==> config.mk <==
export PLATFORM = ihp-sg13g2
export DESIGN_NAME = keypad_scan_ctrl
export DESIGN_NICKNAME = d
export VERILOG_FILES = /design/src/rtl/keypad_scan_ctrl.sv
export SDC_FILE = /design/constraint.sdc
export NUM_CORES = 1
export LEC_CHECK = 0
export BUFFER_PORTS_ARGS = -buffer_cell sg13g2_buf_4
export CELL_PAD_IN_SITES_DETAIL_PLACEMENT = 1
export CELL_PAD_IN_SITES_GLOBAL_PLACEMENT = 2
export CORE_ASPECT_RATIO = 1.25
export CORE_MARGIN = 22
export CORE_UTILIZATION = 42
export DETAILED_ROUTE_END_ITERATION = 10
export PLACE_DENSITY_LB_ADDON = 0.1
export SKIP_CTS_REPAIR_TIMING = 1
export SYNTH_ARGS = -nofsm -noshare
export SYNTH_HDL_FRONTEND = slang
export SYNTH_SLANG_ARGS = --single-unit
==> constraint.sdc <==
create_clock -name clk -period 3 [get_ports clk]
set_input_delay 0.75 -clock clk [delete_from_list [all_inputs] [get_ports clk]]
set_output_delay 0.75 -clock clk [all_outputs]
set_load 0.005 [all_outputs]
==> src/rtl/keypad_scan_ctrl.sv <==
// 4x4 matrix keypad scanner: column scan on a divided tick, row debounce on
// press and release, and a single-entry event register with an overrun flag.
module keypad_scan_ctrl #(
  parameter int CLK_DIV        = 50000,
  parameter int DEBOUNCE_TICKS = 20
) (
  input  logic       clk,
  input  logic       res,
  input  logic [3:0] row_in,
  input  logic       key_ack,
  input  logic       ovr_clr,
  output logic [3:0] col_out,
  output logic [3:0] key_code,
  output logic       key_valid,
  output logic       overrun,
  output logic [1:0] dbg_state
);

  localparam int DIV_W = $clog2(CLK_DIV);
  localparam int CNT_W = $clog2(DEBOUNCE_TICKS + 1);
  localparam logic [DIV_W-1:0] DIV_LAST = DIV_W'(CLK_DIV - 1);
  // Count value at which one more matching tick completes the debounce.
  localparam logic [CNT_W-1:0] CNT_LAST = CNT_W'(DEBOUNCE_TICKS - 1);

  typedef enum logic [1:0] {
    S_SCAN     = 2'd0,
    S_DEBOUNCE = 2'd1,
    S_PRESSED  = 2'd2,
    S_RELEASE  = 2'd3
  } state_t;

  state_t           state, state_nxt;
  logic [DIV_W-1:0] div_cnt;
  logic [1:0]       col_idx, col_nxt;
  logic [3:0]       row_pat, pat_nxt;
  logic [CNT_W-1:0] cnt, cnt_nxt;
  logic             tick;
  logic             row_single;
  logic [1:0]       row_idx;
  logic             publish;
  logic [3:0]       pub_code;

  assign tick      = (div_cnt == DIV_LAST);
  assign col_out   = ~(4'b0001 << col_idx);
  assign dbg_state = state;

  // Exactly one low row is a key; idle and multi-key patterns are both "no key".
  always_comb begin
    row_single = 1'b1;
    row_idx    = 2'd0;
    case (row_in)
      4'b1110: row_idx = 2'd0;
      4'b1101: row_idx = 2'd1;
      4'b1011: row_idx = 2'd2;
      4'b0111: row_idx = 2'd3;
      default: row_single = 1'b0;
    endcase
  end

  always_comb begin
    state_nxt = state;
    col_nxt   = col_idx;
    pat_nxt   = row_pat;
    cnt_nxt   = cnt;
    publish   = 1'b0;
    pub_code  = {col_idx, row_idx};
    if (tick) begin
      case (state)
        S_SCAN: begin
          if (row_single) begin
            pat_nxt = row_in;
            cnt_nxt = CNT_W'(1);
            if (DEBOUNCE_TICKS == 1) begin
              publish   = 1'b1;
              cnt_nxt   = '0;
              state_nxt = S_PRESSED;
            end else begin
              state_nxt = S_DEBOUNCE;
            end
          end else begin
            col_nxt = col_idx + 2'd1;
          end
        end
        S_DEBOUNCE: begin
          if (row_in == row_pat) begin
            if (cnt == CNT_LAST) begin
              publish   = 1'b1;
              cnt_nxt   = '0;
              state_nxt = S_PRESSED;
            end else begin
              cnt_nxt = cnt + CNT_W'(1);
            end
          end else begin
            cnt_nxt   = '0;
            col_nxt   = col_idx + 2'd1;
            state_nxt = S_SCAN;
          end
        end
        S_PRESSED: begin
          if (row_in == 4'hF) begin
            if (DEBOUNCE_TICKS == 1) begin
              cnt_nxt   = '0;
              col_nxt   = col_idx + 2'd1;
              state_nxt = S_SCAN;
            end else begin
              cnt_nxt   = CNT_W'(1);
              state_nxt = S_RELEASE;
            end
          end
        end
        S_RELEASE: begin
          if (row_in == 4'hF) begin
            if (cnt == CNT_LAST) begin
              cnt_nxt   = '0;
              col_nxt   = col_idx + 2'd1;
              state_nxt = S_SCAN;
            end else begin
              cnt_nxt = cnt + CNT_W'(1);
            end
          end else begin
            cnt_nxt   = '0;
            state_nxt = S_PRESSED;
          end
        end
        default: state_nxt = S_SCAN;
      endcase
    end
  end

  // key_valid/key_ack: an event stays offered until key_ack is seen with
  // key_valid high; key_ack while key_valid is low has no effect.
  always_ff @(posedge clk or negedge res) begin
    if (!res) begin
      div_cnt   <= '0;
      state     <= S_SCAN;
      col_idx   <= 2'd0;
      row_pat   <= 4'hF;
      cnt       <= '0;
      key_code  <= 4'h0;
      key_valid <= 1'b0;
      overrun   <= 1'b0;
    end else begin
      div_cnt <= tick ? '0 : div_cnt + DIV_W'(1);
      state   <= state_nxt;
      col_idx <= col_nxt;
      row_pat <= pat_nxt;
      cnt     <= cnt_nxt;
      if (publish && (!key_valid || key_ack)) begin
        key_valid <= 1'b1;
        key_code  <= pub_code;
      end else if (key_valid && key_ack) begin
        key_valid <= 1'b0;
      end
      if (publish && key_valid && !key_ack) overrun <= 1'b1;
      else if (ovr_clr)                     overrun <= 1'b0;
    end
  end

endmodule
# Word level (Yosys, flattened, before mapping)
# Index checks and enable logic that the tools add are counted.
# W data, S select, Z words.
[word_totals]
reg_bits = 35
in_bits = 8
output_inout_bits = 12
wordCells = 77
[classes]
n_addsub = 3
eq_ne = 19
shifts = 1
muxes = 29
bitwise_logic = 1
reduce_logical = 16
[op_table]
columns = ["cell", "n"]
rows = [
  ["$mux W5", 5],
  ["$mux W2", 10],
  ["$pmux W5 S4", 1],
  ["$add A16 B1 Y16 const B", 1],
  ["$eq A16 B16 Y1 const B", 1],
  ["$eq A4 B4 Y1 const B", 4],
  ["$mux W16", 1],
  ["$ne A2 B2 Y1 const B", 6],
  ["$pmux W2 S3", 2],
  ["$mux W1", 9],
  ["$pmux W2 S4", 1],
  ["$ne A3 B3 Y1 const B", 2],
  ["$reduce_and A3 Y1", 2],
  ["$reduce_and A6 Y1", 1],
  ["$add A5 B1 Y5 const B", 1],
  ["$eq A5 B5 Y1 const B", 1],
  ["$reduce_and A5 Y1", 1],
  ["$eq A2 B2 Y1 const B", 2],
  ["$eq A4 B3 Y1 const B", 1],
  ["$eq A4 B4 Y1", 1],
  ["$logic_and A1 B1 Y1", 4],
  ["$not A4 Y4", 1],
  ["$reduce_bool A2 Y1", 2],
  ["$reduce_or A4 Y1", 1],
  ["other kinds (7)", 8],
]

# Depth between registers and ports, before layout
# Gate-level depths: netlist of run 1.
[depth]
depth_word = 8
ltp_mapped = 7
ltp_nobuf = 6

# Least setup slack after synthesis of run 1
# No wires, ideal clock.
[synth_timing]
path_kind = "input -> register"
start = "input row_in[2]"
end = "register key_code[2]"
setup_ns = 0.122
arrival_time_ns = 1.708
required_ns = 2.878
path_slack_ns = 1.170
stages = 7
cell_sequence = "buf_1 > xor2_1 > nand2_1 > nor2_1 > nand3_1 > nor2b_1 > mux2_1"
[synth_via]
elab_chain_len = 5
[synth_rtl]
columns = ["item", "line_no", "rtl"]
rows = [
  ["start, declared", "9", "input logic [3:0] row_in,"],
  ["$eq A4 B4 Y1", "85", "if (row_in == row_pat) begin"],
  ["$mux W1", "85", ""],
  ["$mux W1", "68", "case (state)"],
  ["$mux W1", "67", "if (tick) begin"],
  ["$logic_and A1 B1 Y1", "148", "if (publish && (!key_valid || key_ack)) begin"],
  ["end signal, assigned", "150", "key_code <= pub_code;"],
  ["end, declared", "13", "output logic [3:0] key_code,"],
]
# No other way between the ends.
# A chain may end at the register's enable or synchronous reset.

# Worst setup path in the final report of run 1
[layout_timing]
start = "input row_in[2]"
end = "register key_code[0]"
[layout_via]
elab_chain_len = 5
word_cells_on_any_way = 9
classes_between = "4 x eq/ne; 4 x mux; 1 x reduce/logical"
[layout_rtl]
columns = ["item", "line_no"]
rows = [
  ["$eq A4 B4 Y1", "85"],
  ["$mux W1", "85"],
  ["$mux W1", "68"],
  ["$mux W1", "67"],
  ["$logic_and A1 B1 Y1", "148"],
]
# Parallel ways exist; a longest one is shown, timed or not.

==> summary.txt, run 1 <==
Slew @ Worst Pin -> 0.458 ns
Root Driver -> buf_4
max-slew violations -> 0
number of detailed-route iterations in the first pass -> 4
most frequent cells in the layout -> dfrbpq_1 (35), buf_4 (28), nand2_1 (20)
RSZ-0062 raised after global routing -> false
share of the synthesized area in the top cell type -> 50.7%
Post-DP Area -> 0.00366 mm^2
clock slew seen by the registers of the worst setup and hold paths -> 0.04 ns
Area Overhead vs Synth -> 12.9%
clock latency on the worst-skew pair -> 0.23 ns
total of max-cap violations -> 0
Die X -> 124 um
pre-CTS setup slack -> 0.950 ns
Core Util, Final -> 48.5%
final wirelength -> 6020 um
pin count of the biggest net entering global routing -> 9
worst r2r src -> cnt[0]
GPL Wtd Cong -> 0.533
CTS Sinks -> 35
Die Area -> 0.0179 mm^2
worst setup path class -> in2reg
CTS H-tree lvls -> 3
n_diodes -> 0
vias in the first global route -> 1553
WHS Endpoint -> div_cnt[3]
Synth area leaders -> dfrbpq_1 (51%), xnor2_1 (5.1%), nand2_1 (4.3%)
worst rel slew slack -> 81.7%
DRC Markers -> 0
synthesized area per cell -> 16.8 um^2
nets -> 242
All-Layer GR Usage -> 4.98%
Final Hold Fails -> 0
Synth Instances -> 201
IO buf count -> 19
endpoint class of the critical path -> register
clk buf depth -> 2
WL Metal2 -> 3510 um
# IOs -> 20
flop and latch count out of synthesis -> 35
Critical Path Fanout Max -> 7
register area share after synthesis -> 50.7%
Worst EP required -> 3.11 ns
pins over their fanout limit -> 0
reg2reg end -> key_code[0]
Final Cell Area -> 0.00382 mm^2
row cnt -> 26
final HPWL from detailed placement -> 4750 um
crit path time final -> 1.81 ns
ratio of cells with drive above 1 in the final layout -> 13.5%
Yosys cell types -> 27
gr ovfl total -> 0
crit path DAT -> 1.92 ns
setup_tns -> 0 ns
status -> finished, final reports clean
CP Launch Type -> primary input
# fillers -> 546
worst hold path depth -> 1
r2r setup slk -> 1.47 ns
total CTS buffers -> 9
commonest non-fill, non-tap cell in the layout -> dfrbpq_1
synth warn -> 1
Leakage -> 250 nW
final setup margin -> 1.19 ns
wire length on Metal4 -> 121 um
Core Box Area -> 0.00788 mm^2
die span in y -> 144 um
skew final -> 0.00417 ns
DR vias/cell -> 6.16
Hold Path Origin -> div_cnt[3]
clock tree from TritonCTS -> built
First DRT Iteration DRCs -> 108
initial antenna violation count -> 0
Mapped Nets -> 209
Pwr Density -> 238 mW/mm^2
fmax -> 553 MHz
remaining antenna violation count after routing -> 0
Vias -> 1460
crit share post-route -> 60.3%
tap cell count -> 0
Starting Density -> 43.0%
total power -> 0.000909 W
Synth area leader -> dfrbpq_1
Min-Delay Path Class -> reg2reg
cell area after synthesis -> 0.00338 mm^2
setup violators final -> 0
R2R depth -> 5
Metal3 wire length -> 2390 um
first-pass GRT wire length -> 9800 um
VDD IR max -> 2.00 mV
WL per Instance -> 25.4 um
==> metrics by stage <==
| step | hold slack (ns) | instances |
|---|---|---|
| 2_1_floorplan | 0.259 | 201 |
| 5_1_grt | 0.306 | 237 |
| 4_1_cts | 0.291 | 237 |
| 3_3_place_gp | 0.270 | 223 |
| 6_report | 0.285 | 237 |
| 3_5_place_dp | 0.278 | 223 |
==> worst max path at each step <==
stage               startpoint           to  slack, ns  cells past startpoint
global placement     row_in[2]  key_code[2]       1.01                      8
detailed placement   row_in[2]  key_code[1]       0.95                      8
finish               row_in[2]  key_code[0]       1.19                      8
global route         row_in[2]  key_code[1]       1.13                      8
CTS                  row_in[2]  key_code[1]       1.21                      8
floorplan            row_in[2]  key_code[2]       1.17                      7
==> sequential cells by signal, indices dropped and copies added (netlist names) <==
name / cells
key_code: 4
div_cnt: 16
col_idx: 2
key_valid: 1
dbg_state: 2
overrun: 1
row_pat: 4
cnt: 5
==> worst max-delay path, cell delays in order <==
cell and delay (ns):
buf_4 0.08, buf_1 0.15, xor2_1 0.16, nand2_1 0.09, nor2_1 0.09, nand3_1 0.15, nor2b_1 0.24, mux2_1 0.21
==> synth_stat cells (all sizes together) <==
library cell,instances
buf,7
a21oi,13
o21ai,9
nor2b,3
or2,4
and2,3
xor2,10
nor4,7
and3,6
nand3,11
xnor2,12
nor2,18
nand3b,2
nand4,3
mux2,6
a21o,5
dfrbpq,35
nor3,4
nand2b,9
nand2,20
and4,1
inv,13
==> kinds of logic (layout without fill, tap and decap cells) <==
logic type | after synthesis | count (layout) | share of synthesized area, %
simple gates | 91 | 91 | 24.7
flops | 35 | 35 | 50.7
compound gates | 27 | 27 | 7.77
xor+xnor | 22 | 22 | 9.44
buf+inv | 20 | 56 | 4.18
mux | 6 | 6 | 3.22
==> layout make-up <==
| type | instances | area [um^2] | area share (%) |
|---|---|---|---|
| Sequential cell | 35 | 1710 | 44.9 |
| Timing Repair Buffer | 29 | 348 | 9.12 |
| Clock buffer | 9 | 131 | 3.42 |
| Clock inverter | 5 | 27.2 | 0.713 |
| Multi-Input combinational cell | 146 | 1530 | 40.0 |
| Inverter | 13 | 70.8 | 1.85 |
==> power breakdown <==
| group | internal [W] | total [W] | switching, W |
|---|---|---|---|
| Sequential | 0.000626 | 0.000631 | 0.00000461 |
| Combinational | 0.0000216 | 0.0000480 | 0.0000264 |
| Clock | 0.000115 | 0.000230 | 0.000115 |
| Total | 0.000763 | 0.000909 | 0.000146 |
==> per-layer routing <==
| metal | share of wire, % | GRT usage (%) |
|---|---|---|
| Metal3 | 40 | 7.00 |
| Metal5 | 0 | 0 |
| Metal4 | 2.0 | 0 |
| Metal2 | 58 | 13.8 |
Power figures use the tool's default switching activity.
==> inputs of run 2 (changes only) <==
--- a/config.mk
+++ b/config.mk
@@ -5,12 +5,13 @@
 export SDC_FILE = /design/constraint.sdc
 export NUM_CORES = 1
 export LEC_CHECK = 0
+export ABC_AREA = 1
 export BUFFER_PORTS_ARGS = -buffer_cell sg13g2_buf_4
 export CELL_PAD_IN_SITES_DETAIL_PLACEMENT = 1
 export CELL_PAD_IN_SITES_GLOBAL_PLACEMENT = 2
 export CORE_ASPECT_RATIO = 1.25
 export CORE_MARGIN = 22
-export CORE_UTILIZATION = 42
+export CORE_UTILIZATION = 38
 export DETAILED_ROUTE_END_ITERATION = 10
 export PLACE_DENSITY_LB_ADDON = 0.1
 export SKIP_CTS_REPAIR_TIMING = 1
==> constraint.sdc (replaced) <==
create_clock -name clk -period 1.8 [get_ports clk]
set_input_delay 0.45 -clock clk [delete_from_list [all_inputs] [get_ports clk]]
set_output_delay 0.45 -clock clk [all_outputs]
set_load 0.005 [all_outputs]
==> summary.txt, run 2 <==
status -> finished, final reports clean
pins over their fanout limit -> 0 (unchanged)
max-slew violations -> 0 (unchanged)
CP Launch Type -> register
nets -> 247 (+2.1%)
crit share post-route -> 88.8%
WL per Instance -> 24.1 um (-5.2%)
total of max-cap violations -> 0 (unchanged)
Vias -> 1434 (-1.8%)
Yosys cell types -> 23 (-15%)
pin count of the biggest net entering global routing -> 9 (unchanged)
most common cell in the netlist -> dfrbpq_1
# IOs -> 20 (unchanged)
Mapped Nets -> 206 (-1.4%)
tap cell count -> 0 (unchanged)
compound-gate portion of the synthesized area -> 6.73% (-1.0 points)
skew final -> 0.00237 ns (-0.00180 ns)
r2r setup slk -> 0.20 ns (-1.27 ns)
CP Buf/Inv Count -> 0 (-2)
total power -> 0.00145 W (+60%)
Internal -> 0.00124 W (+63%)
ratio of cells with drive above 1 in the final layout -> 14.5% (+0.96 points)
crit path cell chain -> nand2_2 -> nor3_2 -> nand4_1 -> nor3_2 -> nand3_1 -> nor3_2 -> nand2_2 -> nand2b_2 -> nor2b_2
clock tree from TritonCTS -> built
post-synthesis mux area share -> 0% (-3.2 points)
total CTS buffers -> 9 (unchanged)
synth cell count leaders -> dfrbpq_1 (35), nand2_1 (32), inv_1 (26)
Switch Pwr -> 0.000213 W (+46%)
clock power share -> 26.3% (+1.0 points)
Pwr Density -> 396 mW/mm^2 (+66%)
flop and latch count out of synthesis -> 35 (unchanged)
setup_tns -> 0 ns (unchanged)
crit path time final -> 1.60 ns
Area Overhead vs Synth -> 16.3%
clk buf depth -> 2 (unchanged)
endpoint class of the critical path -> register
n_diodes -> 0 (unchanged)
CP most frequent cell -> nor3_2
share of the synthesized area in the top cell type -> 54.3% (+3.7 points)
most frequent cells in the layout -> dfrbpq_1 (35), nand2_1 (32), inv_1 (31)
R2R depth -> 9 (+4)
Synth area leaders -> dfrbpq_1 (54%), nand2_1 (7.4%), inv_1 (4.5%)
number of detailed-route iterations in the first pass -> 4 (unchanged)
IO buf count -> 19 (unchanged)
Largest Register -> div_cnt
GPL Wtd Cong -> 0.494 (-7.3%)
Final Hold Fails -> 0 (unchanged)
register area share after synthesis -> 54.3% (+3.7 points)
max reg flops -> 16 (unchanged)
crit path DAT -> 1.71 ns (-0.21 ns)
commonest non-fill, non-tap cell in the layout -> dfrbpq_1
worst rel slew slack -> 88.4% (+6.7 points)
clock latency on the worst-skew pair -> 0.22 ns (about the same)
# fillers -> 560 (+2.6%)
logic gate share of total power -> 2.6% (-2.7 points)
simple logic cell fraction of the synthesized area -> 27.8% (+3.1 points)
Slew @ Worst Pin -> 0.290 ns (-0.168 ns)
top flop regs -> div_cnt: 16 flops, cnt: 5 flops
worst r2r src -> div_cnt[0]
Sw Ratio -> 14.6% (-1.4 points)
fmax -> 626 MHz
synthesized area per cell -> 15.9 um^2 (-5.3%)
Die Area -> 0.0183 mm^2 (+2.0%)
Die X -> 126 um (+0.98%)
Post-DP Area -> 0.00351 mm^2 (-4.1%)
clock slew seen by the registers of the worst setup and hold paths -> 0.04 ns (about the same)
Synth area leader -> dfrbpq_1
Worst setup endpoint -> div_cnt[15]
RSZ-0062 raised after global routing -> false
Crit path depth -> 9 (+1)
setup violators final -> 0 (unchanged)
initial antenna violation count -> 0 (unchanged)
Root Driver -> buf_4
gr ovfl total -> 0 (unchanged)
All-Layer GR Usage -> 4.66% (-0.32 points)
vias in the first global route -> 1525 (-1.8%)
die span in y -> 146 um (+1.1%)
row cnt -> 26 (unchanged)
Leakage -> 264 nW (+5.5%)
Worst EP required -> 1.91 ns (-1.20 ns)
Flop pwr share -> 71.1% (+1.7 points)
cell area after synthesis -> 0.00316 mm^2 (-6.8%)
first-pass GRT wire length -> 9390 um (-4.2%)
main combinational cell family by area after synthesis -> simple AND/OR/NAND/NOR gates
CTS Sinks -> 35 (unchanged)
Min-Delay Path Class -> reg2reg
CP Launch Point -> div_cnt[0]
First DRT Iteration DRCs -> 59 (-45%)
Synth Instances -> 198 (-1.5%)
final setup margin -> 0.202 ns (-0.989 ns)
Starting Density -> 39.6% (-3.4 points)
DRC Markers -> 0 (unchanged)
final HPWL from detailed placement -> 4680 um (-1.5%)
VDD IR max -> 2.98 mV (+49%)
Final Cell Area -> 0.00367 mm^2 (-3.9%)
XOR/XNOR Fraction of Synth Area -> 6.44% (-3.0 points)
Core Box Area -> 0.00797 mm^2 (+1.2%)
worst setup path class -> reg2reg
Top Family by Delay on Critical Path -> simple AND/OR/NAND/NOR gates
slowest stage delay, CP -> 0.31 ns (+0.07 ns)
CTS H-tree lvls -> 3 (unchanged)
remaining antenna violation count after routing -> 0 (unchanged)
top_reg_cell synth -> dfrbpq_1
final wirelength -> 5830 um (-3.2%)
pre-CTS setup slack -> 0.154 ns (-0.796 ns)
slowest cell on the critical path -> nand4_1
reg2reg end -> div_cnt[15]
DR vias/cell -> 5.93 (-3.8%)
Critical Path Fanout Max -> 7 (unchanged)
synth warn -> 1 (unchanged)
==> run 2: changes by cell type in the layout (fill, tap and decap cells not counted), sizes merged, moves of 6 or more <==
cell and change:
nand2 +14, mux2 -6, inv +13, a21oi -7, o21ai +6, nand2b -7, nor3 +11, and3 -6
==> run 2: worst min-delay path by stage <==
stage / to / slack [ns] / cells past startpoint / startpoint
final: div_cnt[1] / 0.28 / 1 / div_cnt[1]
after global routing: div_cnt[1] / 0.30 / 1 / div_cnt[1]
after CTS: div_cnt[1] / 0.29 / 1 / div_cnt[1]
after detailed placement: div_cnt[1] / 0.28 / 1 / div_cnt[1]
after global placement: div_cnt[0] / 0.27 / 1 / div_cnt[0]
after floorplan: div_cnt[1] / 0.26 / 1 / div_cnt[1]
==> run 2: cells by family after synthesis <==
kind of cell / Yosys count
flip-flops: 35
AND/OR/NAND/NOR: 99
buffers and inverters: 27
AO/OA/AOI/OAI: 23
XOR/XNOR: 14
==> run 2: cell type report <==
| class | instances | area, um^2 | area share (%) |
|---|---|---|---|
| clock buffers | 9 | 131 | 3.56 |
| clock inverters | 5 | 27.2 | 0.742 |
| inverters | 26 | 142 | 3.86 |
| multi-input cells | 136 | 1290 | 35.2 |
| flip-flops and latches | 35 | 1710 | 46.7 |
| repair buffers | 31 | 363 | 9.89 |
==> run 2: per-stage QoR <==
step	instances	util, %	hold slack [ns]
global route	242	46.0	0.298
detailed placement	228	44.0	0.275
finish	242	46.0	0.284
CTS	242	46.0	0.289
floorplan	198	-	0.258
global placement	228	44.0	0.270
==> run 2: per-layer routing <==
metal / GRT usage [%] / routed length, um
Metal3: 6.68 / 2390
Metal2: 12.7 / 3380
Metal5: 0 / 0
Metal4: 0 / 63
==> run 2: power groups by stage <==
stage	sequential, W	clock (W)	combinational, W
after floorplan	0.00105	0	0.0000108
after global placement	0.00104	0	0.0000381
after detailed placement	0.00104	0	0.0000390
after CTS	0.00103	0.000392	0.0000391
after global routing	0.00103	0.000423	0.0000421
final	0.00103	0.000382	0.0000384
==> inputs of run 3 (changes only) <==
--- a/config.mk
+++ b/config.mk
@@ -14,6 +14,7 @@
 export CORE_UTILIZATION = 38
 export DETAILED_ROUTE_END_ITERATION = 10
 export PLACE_DENSITY_LB_ADDON = 0.1
+export SETUP_SLACK_MARGIN = 0.4
 export SKIP_CTS_REPAIR_TIMING = 1
 export SYNTH_ARGS = -nofsm -noshare
 export SYNTH_HDL_FRONTEND = slang
==> constraint.sdc (replaced) <==
create_clock -name clk -period 1.8 [get_ports clk]
set_input_delay 0.18 -clock clk [delete_from_list [all_inputs] [get_ports clk]]
set_output_delay 0.18 -clock clk [all_outputs]
set_load 0.005 [all_outputs]
==> summary.txt, run 3 (synthesized netlist as in run 2, its figures left out) <==
status -> finished, final reports clean
max reg flops -> 16 (unchanged)
Largest Register -> div_cnt
remaining antenna violation count after routing -> 0 (unchanged)
CP Launch Type -> register
r2r setup slk -> 0.33 ns (+0.12 ns)
DRC Markers -> 0 (unchanged)
gr ovfl total -> 0 (unchanged)
commonest non-fill, non-tap cell in the layout -> dfrbpq_1
GR Util Metal2 -> 13.0% (+0.33 points)
Critical Path Fanout Max -> 4 (-3)
ratio of cells with drive above 1 in the final layout -> 20.3% (+5.8 points)
crit path DAT -> 1.58 ns (-0.13 ns)
final HPWL from detailed placement -> 4660 um (-0.42%)
endpoint class of the critical path -> register
first-pass GRT wire length -> 9510 um (+1.3%)
GPL Wtd Cong -> 0.503 (+1.9%)
total of max-cap violations -> 0 (unchanged)
Most Crowded Layer GR -> Metal2
max-slew violations -> 0 (unchanged)
Top Family by Delay on Critical Path -> simple AND/OR/NAND/NOR gates
clock latency on the worst-skew pair -> 0.23 ns (about the same)
R2R depth -> 10 (+1)
wire length on Metal4 -> 129 um (+100%)
Core Box Area -> 0.00797 mm^2 (unchanged)
worst hold path depth -> 2 (+1)
Min-Delay Path Class -> in2reg
WL per Instance -> 24.3 um (+0.81%)
row cnt -> 26 (unchanged)
worst rel slew slack -> 90.9% (+2.4 points)
n_diodes -> 0 (unchanged)
# IOs -> 20 (unchanged)
skew final -> 0.00722 ns (+0.00485 ns)
tap cell count -> 0 (unchanged)
WL Metal2 -> 3790 um (+12%)
Die X -> 126 um (unchanged)
Root Driver -> buf_4
top flop regs -> div_cnt: 16 flops, cnt: 5 flops
Die Area -> 0.0183 mm^2 (unchanged)
IO buf count -> 19 (unchanged)
clock tree from TritonCTS -> built
Starting Density -> 39.6% (unchanged)
most frequent cells in the layout -> dfrbpq_1 (33), nand2_1 (31), inv_1 (29)
CP most frequent cell -> nor3_2
crit path time final -> 1.47 ns (-0.124 ns)
total power -> 0.00145 W (about the same)
vias in the first global route -> 1535 (+0.66%)
WHS Endpoint -> overrun
RSZ-0062 raised after global routing -> true
pins over their fanout limit -> 0 (unchanged)
Final Hold Fails -> 0 (unchanged)
number of detailed-route iterations in the first pass -> 4 (unchanged)
routing usage on Metal4 -> 0% (unchanged)
Slew @ Worst Pin -> 0.229 ns (-0.0611 ns)
Worst EP required -> 1.91 ns (about the same)
crit path cell chain -> nand2_2 -> nor3_2 -> nand4_1 -> buf_2 -> nor3_2 -> nand3_1 -> nor3_2 -> nand2_2 -> nand2b_2 -> nor2b_2
CTS H-tree lvls -> 3 (unchanged)
worst r2r src -> div_cnt[0]
Leakage -> 248 nW (-6.2%)
slowest cell on the critical path -> dfrbpq_2
setup violators final -> 0 (unchanged)
VDD IR max -> 3.71 mV (+25%)
setup_tns -> 0 ns (unchanged)
die span in y -> 146 um (unchanged)
CTS Sinks -> 35 (unchanged)
nets -> 266 (+7.7%)
clock slew seen by the registers of the worst setup and hold paths -> 0.04 ns (about the same)
slowest stage delay, CP -> 0.19 ns (-0.12 ns)
clk buf depth -> 2 (unchanged)
DR vias/cell -> 5.73 (-3.3%)
worst setup path class -> reg2reg
Metal3 wire length -> 2420 um (+1.2%)
reg2reg end -> div_cnt[15]
pin count of the biggest net entering global routing -> 9 (unchanged)
Pwr Density -> 375 mW/mm^2 (-5.2%)
All-Layer GR Usage -> 4.79% (+0.13 points)
total CTS buffers -> 9 (unchanged)
Vias -> 1495 (+4.3%)
initial antenna violation count -> 0 (unchanged)
CP Buf/Inv Count -> 1 (+1)
crit share post-route -> 81.9% (-6.9 points)
First DRT Iteration DRCs -> 45 (-24%)
Area Overhead vs Synth -> 22.7%
final wirelength -> 6340 um (+8.7%)
Hold Path Origin -> ovr_clr
fmax -> 679 MHz (+8.4%)
Metal3 usage -> 6.89% (+0.21 points)
run 3: final cells by class:
cell class | count | area, um^2
Timing Repair Buffer | 50 | 510
Sequential cell | 35 | 1720
Fill cell | 571 | 4100
Multi-Input combinational cell | 136 | 1340
Inverter | 26 | 145
Clock buffer | 9 | 131
Clock inverter | 5 | 27.2
run 3: per-stage QoR:
stage / hold WS (ns) / std cells / setup slack [ns] / instance area [um^2] / utilization (%)
finish: 0.124 / 261 / 0.326 / 3870 / 48.6
CTS: 0.116 / 239 / 0.124 / 3650 / 45.8
global route: 0.100 / 261 / 0.225 / 3870 / 48.6
detailed placement: 0.259 / 225 / 0.139 / 3490 / 43.8
global placement: 0.253 / 225 / 0.280 / 3490 / 43.8
floorplan: 0.244 / 198 / 0.358 / 3160 / -
run 3: per-layer routing:
| layer | up-vias | part of all wire, % |
|---|---|---|
| Metal5 | - | 0 |
| Metal1 | 801 | - |
| Metal3 | 26 | 38 |
| Metal4 | 0 | 2.0 |
| Metal2 | 668 | 60 |
run 3: worst max-delay path by stage:
| stage | from | to | slack (ns) | cells past startpoint |
|---|---|---|---|---|
| 3_5_place_dp | div_cnt[1] | div_cnt[15] | 0.14 | 9 |
| 6_report | div_cnt[0] | div_cnt[15] | 0.33 | 10 |
| 3_3_place_gp | div_cnt[1] | div_cnt[15] | 0.28 | 9 |
| 5_1_grt | div_cnt[0] | div_cnt[15] | 0.22 | 10 |
| 2_1_floorplan | div_cnt[1] | div_cnt[15] | 0.36 | 9 |
| 4_1_cts | div_cnt[1] | div_cnt[15] | 0.12 | 9 |
run 3: report_power, final:
part	internal (W)	total [W]	switching, W
logic	0.0000162	0.0000382	0.0000220
registers	0.00103	0.00103	0.000000493
clock network	0.000191	0.000381	0.000190
run 3: worst reg2reg max path, stage delays in order (launching register included):
cell and delay (ns):
dfrbpq_2 0.19, nand2_2 0.07, nor3_2 0.15, nand4_1 0.15, buf_2 0.12, nor3_2 0.12, nand3_1 0.14, nor3_2 0.18
nand2_2 0.10, nand2b_2 0.04, nor2b_2 0.10
